===== config.mk =====
export PLATFORM = ihp-sg13g2
export DESIGN_NAME = pad_bank_ctrl
export DESIGN_NICKNAME = d
export VERILOG_FILES = /design/src/rtl/pad_bank_pkg.sv /design/src/rtl/pad_bank_chan.sv /design/src/rtl/pad_bank_ctrl.sv
export SDC_FILE = /design/constraint.sdc
export NUM_CORES = 1
export LEC_CHECK = 0
export ABC_AREA = 1
export BUFFER_PORTS_ARGS = -buffer_cell sg13g2_buf_4
export CORE_ASPECT_RATIO = 1.2
export CORE_MARGIN = 25
export CORE_UTILIZATION = 46
export DETAILED_ROUTE_END_ITERATION = 8
export GPL_TIMING_DRIVEN = 0
export PLACE_DENSITY_LB_ADDON = 0.08
export SLEW_MARGIN = 10
export SYNTH_ARGS = -nofsm -noshare
export SYNTH_HDL_FRONTEND = slang
export SYNTH_SLANG_ARGS = --single-unit

===== constraint.sdc =====
create_clock -name clk -period 0.8 [get_ports clk]
set_input_delay 0.04 -clock clk [delete_from_list [all_inputs] [get_ports clk]]
set_output_delay 0.04 -clock clk [all_outputs]
set_load 0.1 [all_outputs]

===== src/rtl/pad_bank_pkg.sv =====
// pad_bank_pkg: shared constants, parameter range checks and the per-channel
// state bundle used by pad_bank_ctrl and pad_bank_chan.
//   MAX_WIDTH           largest supported number of channels in one bank
//   FILTER_CNT_W        width of the per-channel glitch-filter counter
//   chan_state_t        {level, prev, status} view of one channel
//   *_ok() functions    legal-range checks evaluated at elaboration

package pad_bank_pkg;

   localparam int unsigned MAX_WIDTH        = 32;
   localparam int unsigned FILTER_CNT_W     = 4;
   localparam int unsigned MIN_SYNC_STAGES  = 2;
   localparam int unsigned MAX_SYNC_STAGES  = 4;
   localparam int unsigned MIN_FILTER_CYCLES = 2;
   localparam int unsigned MAX_FILTER_CYCLES = 15;

   typedef struct packed {
      logic level;   // synchronised (and possibly filtered) pad level
      logic prev;    // level one cycle earlier
      logic status;  // sticky edge status
   } chan_state_t;

   function automatic bit width_ok(int unsigned n);
      return (n >= 1) && (n <= MAX_WIDTH);
   endfunction

   function automatic bit sync_stages_ok(int unsigned n);
      return (n >= MIN_SYNC_STAGES) && (n <= MAX_SYNC_STAGES);
   endfunction

   function automatic bit filter_cycles_ok(int unsigned n);
      return (n >= MIN_FILTER_CYCLES) && (n <= MAX_FILTER_CYCLES);
   endfunction

endpackage


===== src/rtl/pad_bank_chan.sv =====
// pad_bank_chan: one pad channel input path.
//   Synchroniser of SYNC_STAGES flops, optional glitch filter (macro
//   PAD_BANK_GLITCH_FILTER_EN), rise/fall edge detect and one sticky status bit.
// Ports:
//   clk_i, rst_ni   core clock, async active-low reset
//   pad_dout_i      asynchronous pad level
//   rise_en_i       capture rising edges
//   fall_en_i       capture falling edges
//   irq_clr_i       clear pulse for the status bit
//   level_o         synchronised (filtered) level
//   status_o        sticky edge status

module pad_bank_chan
   import pad_bank_pkg::*;
#(
   parameter int unsigned SYNC_STAGES   = 2,
   parameter int unsigned FILTER_CYCLES = 4
) (
   input  logic clk_i,
   input  logic rst_ni,
   input  logic pad_dout_i,
   input  logic rise_en_i,
   input  logic fall_en_i,
   input  logic irq_clr_i,
   output logic level_o,
   output logic status_o
);

   if (!sync_stages_ok(SYNC_STAGES)) begin : g_bad_sync
      $error("pad_bank_chan: SYNC_STAGES out of range");
   end
   if (!filter_cycles_ok(FILTER_CYCLES)) begin : g_bad_filter
      $error("pad_bank_chan: FILTER_CYCLES out of range");
   end

   logic [SYNC_STAGES-1:0] sync_q;
   logic                   sync_out;
   logic                   level;
   logic                   prev_q;
   logic                   status_q, status_d;
   logic                   rise, fall;
   chan_state_t            st;

   // Plain flop chain; bit 0 is the metastability-exposed stage.
   always_ff @(posedge clk_i or negedge rst_ni) begin
      if (!rst_ni) begin
         sync_q <= '0;
      end else begin
         sync_q <= {sync_q[SYNC_STAGES-2:0], pad_dout_i};
      end
   end

   assign sync_out = sync_q[SYNC_STAGES-1];

`ifdef PAD_BANK_GLITCH_FILTER_EN
   logic [FILTER_CNT_W-1:0] cnt_q, cnt_d;
   logic                    flt_q, flt_d;

   // Counter runs only while the synchroniser disagrees with the filtered
   // level; any agreement restarts it, so short pulses never get through.
   always_comb begin
      cnt_d = '0;
      flt_d = flt_q;
      if (sync_out != flt_q) begin
         if (cnt_q == FILTER_CNT_W'(FILTER_CYCLES - 1)) begin
            flt_d = ~flt_q;
         end else begin
            cnt_d = cnt_q + 1'b1;
         end
      end
   end

   always_ff @(posedge clk_i or negedge rst_ni) begin
      if (!rst_ni) begin
         cnt_q <= '0;
         flt_q <= 1'b0;
      end else begin
         cnt_q <= cnt_d;
         flt_q <= flt_d;
      end
   end

   assign level = flt_q;
`else
   assign level = sync_out;
`endif

   always_comb begin
      st.level  = level;
      st.prev   = prev_q;
      st.status = status_q;
   end

   assign rise = st.level & ~st.prev & rise_en_i;
   assign fall = ~st.level & st.prev & fall_en_i;

   // Edge is OR-ed in after the clear, so a coincident edge wins.
   assign status_d = (st.status & ~irq_clr_i) | rise | fall;

   always_ff @(posedge clk_i or negedge rst_ni) begin
      if (!rst_ni) begin
         prev_q   <= 1'b0;
         status_q <= 1'b0;
      end else begin
         prev_q   <= st.level;
         status_q <= status_d;
      end
   end

   assign level_o  = st.level;
   assign status_o = st.status;

endmodule


===== src/rtl/pad_bank_ctrl.sv =====
// pad_bank_ctrl: controller for one bank of bidirectional pad cells.
//   Registers output value/direction toward the pads, synchronises the pad
//   inputs and collects rise/fall edges into sticky maskable status.
//   Optional glitch filter on the input path: macro PAD_BANK_GLITCH_FILTER_EN.
// Ports:
//   clk, reset_n     core clock, async active-low reset
//   out_val, out_en  per-channel drive value and drive enable
//   pad_din, pad_oen to pad cells (pad_oen active low, 1 = hi-Z)
//   pad_dout         asynchronous level from pad cells
//   in_val           synchronised (filtered) pad level
//   rise_en, fall_en edge capture enables
//   irq_clr          per-bit status clear pulse
//   irq_status, irq  sticky status and its registered OR

module pad_bank_ctrl
   import pad_bank_pkg::*;
#(
   parameter int unsigned WIDTH         = 8,
   parameter int unsigned SYNC_STAGES   = 2,
   parameter int unsigned FILTER_CYCLES = 4
) (
   input  logic             clk,
   input  logic             reset_n,
   input  logic [WIDTH-1:0] out_val,
   input  logic [WIDTH-1:0] out_en,
   output logic [WIDTH-1:0] pad_din,
   output logic [WIDTH-1:0] pad_oen,
   input  logic [WIDTH-1:0] pad_dout,
   output logic [WIDTH-1:0] in_val,
   input  logic [WIDTH-1:0] rise_en,
   input  logic [WIDTH-1:0] fall_en,
   input  logic [WIDTH-1:0] irq_clr,
   output logic [WIDTH-1:0] irq_status,
   output logic             irq
);

   if (!width_ok(WIDTH)) begin : g_bad_width
      $error("pad_bank_ctrl: WIDTH out of range");
   end

   logic [WIDTH-1:0] din_q, din_d;
   logic [WIDTH-1:0] oen_q, oen_d;
   logic             irq_q, irq_d;

   assign din_d = out_val;
   assign oen_d = ~out_en;
   assign irq_d = |irq_status;

   // Pads come out of reset undriven (OEN high) and low.
   always_ff @(posedge clk or negedge reset_n) begin
      if (!reset_n) begin
         din_q <= '0;
         oen_q <= '1;
         irq_q <= 1'b0;
      end else begin
         din_q <= din_d;
         oen_q <= oen_d;
         irq_q <= irq_d;
      end
   end

   assign pad_din = din_q;
   assign pad_oen = oen_q;
   assign irq     = irq_q;

   for (genvar i = 0; i < WIDTH; i++) begin : g_chan
      pad_bank_chan #(
         .SYNC_STAGES   (SYNC_STAGES),
         .FILTER_CYCLES (FILTER_CYCLES)
      ) u_chan (
         .clk_i      (clk),
         .rst_ni     (reset_n),
         .pad_dout_i (pad_dout[i]),
         .rise_en_i  (rise_en[i]),
         .fall_en_i  (fall_en[i]),
         .irq_clr_i  (irq_clr[i]),
         .level_o    (in_val[i]),
         .status_o   (irq_status[i])
      );
   end

endmodule


==> summary.txt <==
Detailed routing
  – Total number of vias: 1,204
  – Antenna-violating nets left: 0
  – DR DRC count: 0
  – Routed len/inst: 26.4 um
  – Total Routed Length: 7.01 mm
  – Vias per cell: 4.53
  – Drt initial violations: 59
  – Drt first pass iters: 4

Cells and area
  – Final net count: 311
  – Layout cell share with drive strength beyond 1: 35.3%
  – Area delta synth->final: 64.6%
  – ANT cells: 0
  – Post-layout util: 77.9%
  – Fin area: 4940 um2
  – Final non-filler cell total: 266

Place
  – RePlAce Congestion: 0.565
  – I/O Buffers: 82
  – Cell Area, Placed: 4250 um2
  – Cells after DPL: 218
  – Post-DP HPWL: 5.21 mm

Worst setup path
  – Worst r2r path cells: 3
  – Setup crit start kind: flip-flop
  – CP delay by family, top: buffers and inverters
  – Critical Path Stages: 2
  – Worst path slowest cell: dfrbpq_1
  – Worst Path Max Fanout: 4
  – CP Buf/Inv Count: 2
  – CP Cell Sequence: buf_1 -> buf_4
  – Kind of critical path: reg2out
  – Critical Path AT: 690 ps
  – Max incr delay on CP: 220 ps
  – Setup crit end kind: primary output
  – CP required: 760 ps

Floorplanning
  – Tapcells: 0
  – Initial Util: 47.3%
  – Die Span Y: 139 um
  – Core Footprint: 6340 um2
  – Io pins: 83
  – Full die area: 17,100 um2
  – Die W: 124 um
  – # rows: 23

STA
  – Hold Worst Slack: 6.85 ps
  – Max-fanout violation count: 0
  – Final Max Slew Viols: 0
  – Max transition margin: 90.8%
  – Worst Tran Pin Value: 231 ps
  – Setup Skew: 5.18 ps
  – Crit share post-route: 91.0%
  – Fmax: 1370 MHz
  – Post-layout min period: 728 ps
  – Final Hold Violating Endpoints: 0
  – Setup TNS Final: 0 ps
  – RSZ-0062 raised after global routing: false
  – Final Setup Violations: 0

Synth
  – Post-synth top area share: 79.9%
  – Synthesis-stage register bit count: 49
  – Cell taking the most area after synthesis: dfrbpq_1
  – Synthesized area per cell: 23.5 um2
  – Synthesized instance count: 128
  – Post-synthesis sequential area ratio: 79.9%
  – Netlist cell types: 9
  – Warnings from Yosys: 1
  – Mapped Nets: 178
  – Top cells by area, synth: dfrbpq_1 (80%), nand3_1 (7.3%), inv_1 (4.4%), buf_1 (3.9%), nand2b_1 (2.7%)
  – Synth Cell Area: 3000 um2

Clocking
  – CTS Sinks: 49
  – Clk root buf: buf_4
  – Clk slew on worst S/H paths: 50 ps
  – Num CTS Buffers: 9
  – H-tree Lvls: 3
  – Worst-Skew Late Latency: 230 ps
  – CTS tree: built
  – Worst-case clock buffer depth: 2

Global routing
  – Global-route wire length before repair: 10.3 mm
  – Tot GR Track Use: 5.69%
  – Gr ovfl total: 0
  – Vias in the first global route: 1,361
  – Largest net degree at the start of global routing: 9
  – Initial antenna violation count: 0

Power and ir drop
  – Switching Power: 0.00109 W
  – LEAKAGE: 141 nW
  – Register share of total power: 65.0%
  – Peak VDD IR: 7380 uV
  – Sw frac: 20.7%
  – P_int: 0.00417 W
  – Clock Power Share: 18.6%
  – Pwr dens: 1060 nW/um2
  – Comb power frac: 16.4%

Worst hold path
  – Worst Hold Class: in2reg
  – Worst hold path depth: 3

Job
  – Max-Cap Viols: 0

Run status
  – Status: finished clean
[layout make-up]
cell class,count,area (um2)
buffer,16,116
clock buffer,9,131
clock inverter,7,38.1
fill,229,1400
inverter,24,131
multi-input combinational,39,356
sequential,49,2400
timing repair buffer,122,1770
[stage by stage]
stage | worst slack [ps] | power (W)
3_5_place_dp | 94.4 | 0.00423
3_3_place_gp | 239 | 0.00420
5_1_grt | 5.97 | 0.00543
2_1_floorplan | 238 | 0.00390
6_report | 72.3 | 0.00526
4_1_cts | 57.3 | 0.00526
[worst register-to-register path, stage by stage (launching register included)]
cell and delay (ps):
dfrbpq_1 200, nor2_2 60, and2_1 100, nand2b_1 50
[final timing paths]
kind,startpoint,slack [ps],to
hold / removal,rise_en[3],7,g_chan[3].u_chan.status_o
setup / recovery,g_chan[1].u_chan.sync_q[1],70,in_val[1]
min in group asynchronous,reset_n,130,g_chan[7].u_chan.status_o
setup reg to reg,g_chan[3].u_chan.status_o,270,irq
hold reg to reg,g_chan[3].u_chan.sync_q[0],200,g_chan[3].u_chan.sync_q[1]
max in group asynchronous,reset_n,330,g_chan[5].u_chan.sync_q[0]
[repair_timing]
action                    4_1_cts  5_1_grt
hold buffers                   27        5
hold endpoints to repair       27        5
resized for setup               0        0
setup buffers                   0        0
[synthesized netlist by cell type, drive strengths merged]
cell	count
dfrbpq	49
nand3	24
buf	16
and2	1
nor2	4
nand2b	9
inv	24
nand2	1
[kinds of logic after synthesis]
logic type	synth area share, %
flops	79.9
simple gates	11.8
buf+inv	8.22
[power by group through the flow]
stage / Combinational, W / Sequential, W / Clock, W
final: 0.000865 / 0.00342 / 0.000977
after global routing: 0.000905 / 0.00343 / 0.00110
after CTS: 0.000852 / 0.00342 / 0.000989
after detailed placement: 0.000768 / 0.00346 / 0
after global placement: 0.000748 / 0.00345 / 0
after floorplan: 0.000374 / 0.00352 / 0
[per-layer routing]
layer   up-vias  GRT usage (%)  routed length [um]
Metal1      690              -                   -
Metal2      502           15.1                4000
Metal3       12           8.46                2960
Metal4        0              0                  63
Metal5        -              0                   0
[cell usage in the layout, fill, tap and decap left out]
cell type and n:
buf_4 91, dfrbpq_1 49, dlygate4sd3_1 32, inv_1 31, nand3_1 24, buf_1 24, nand2b_1 9, nor2_2 3
nor2_1 1, nand2_1 1, and2_1 1
[sequential cells by signal (all words and copies together) (netlist names)]
name,flops
g_chan.u_chan.sync_q,16
pad_oen,8
pad_din,8
g_chan.u_chan.prev_q,8
g_chan.u_chan.status_o,8
irq,1
No activity file was read; power rests on OpenSTA's default activity.
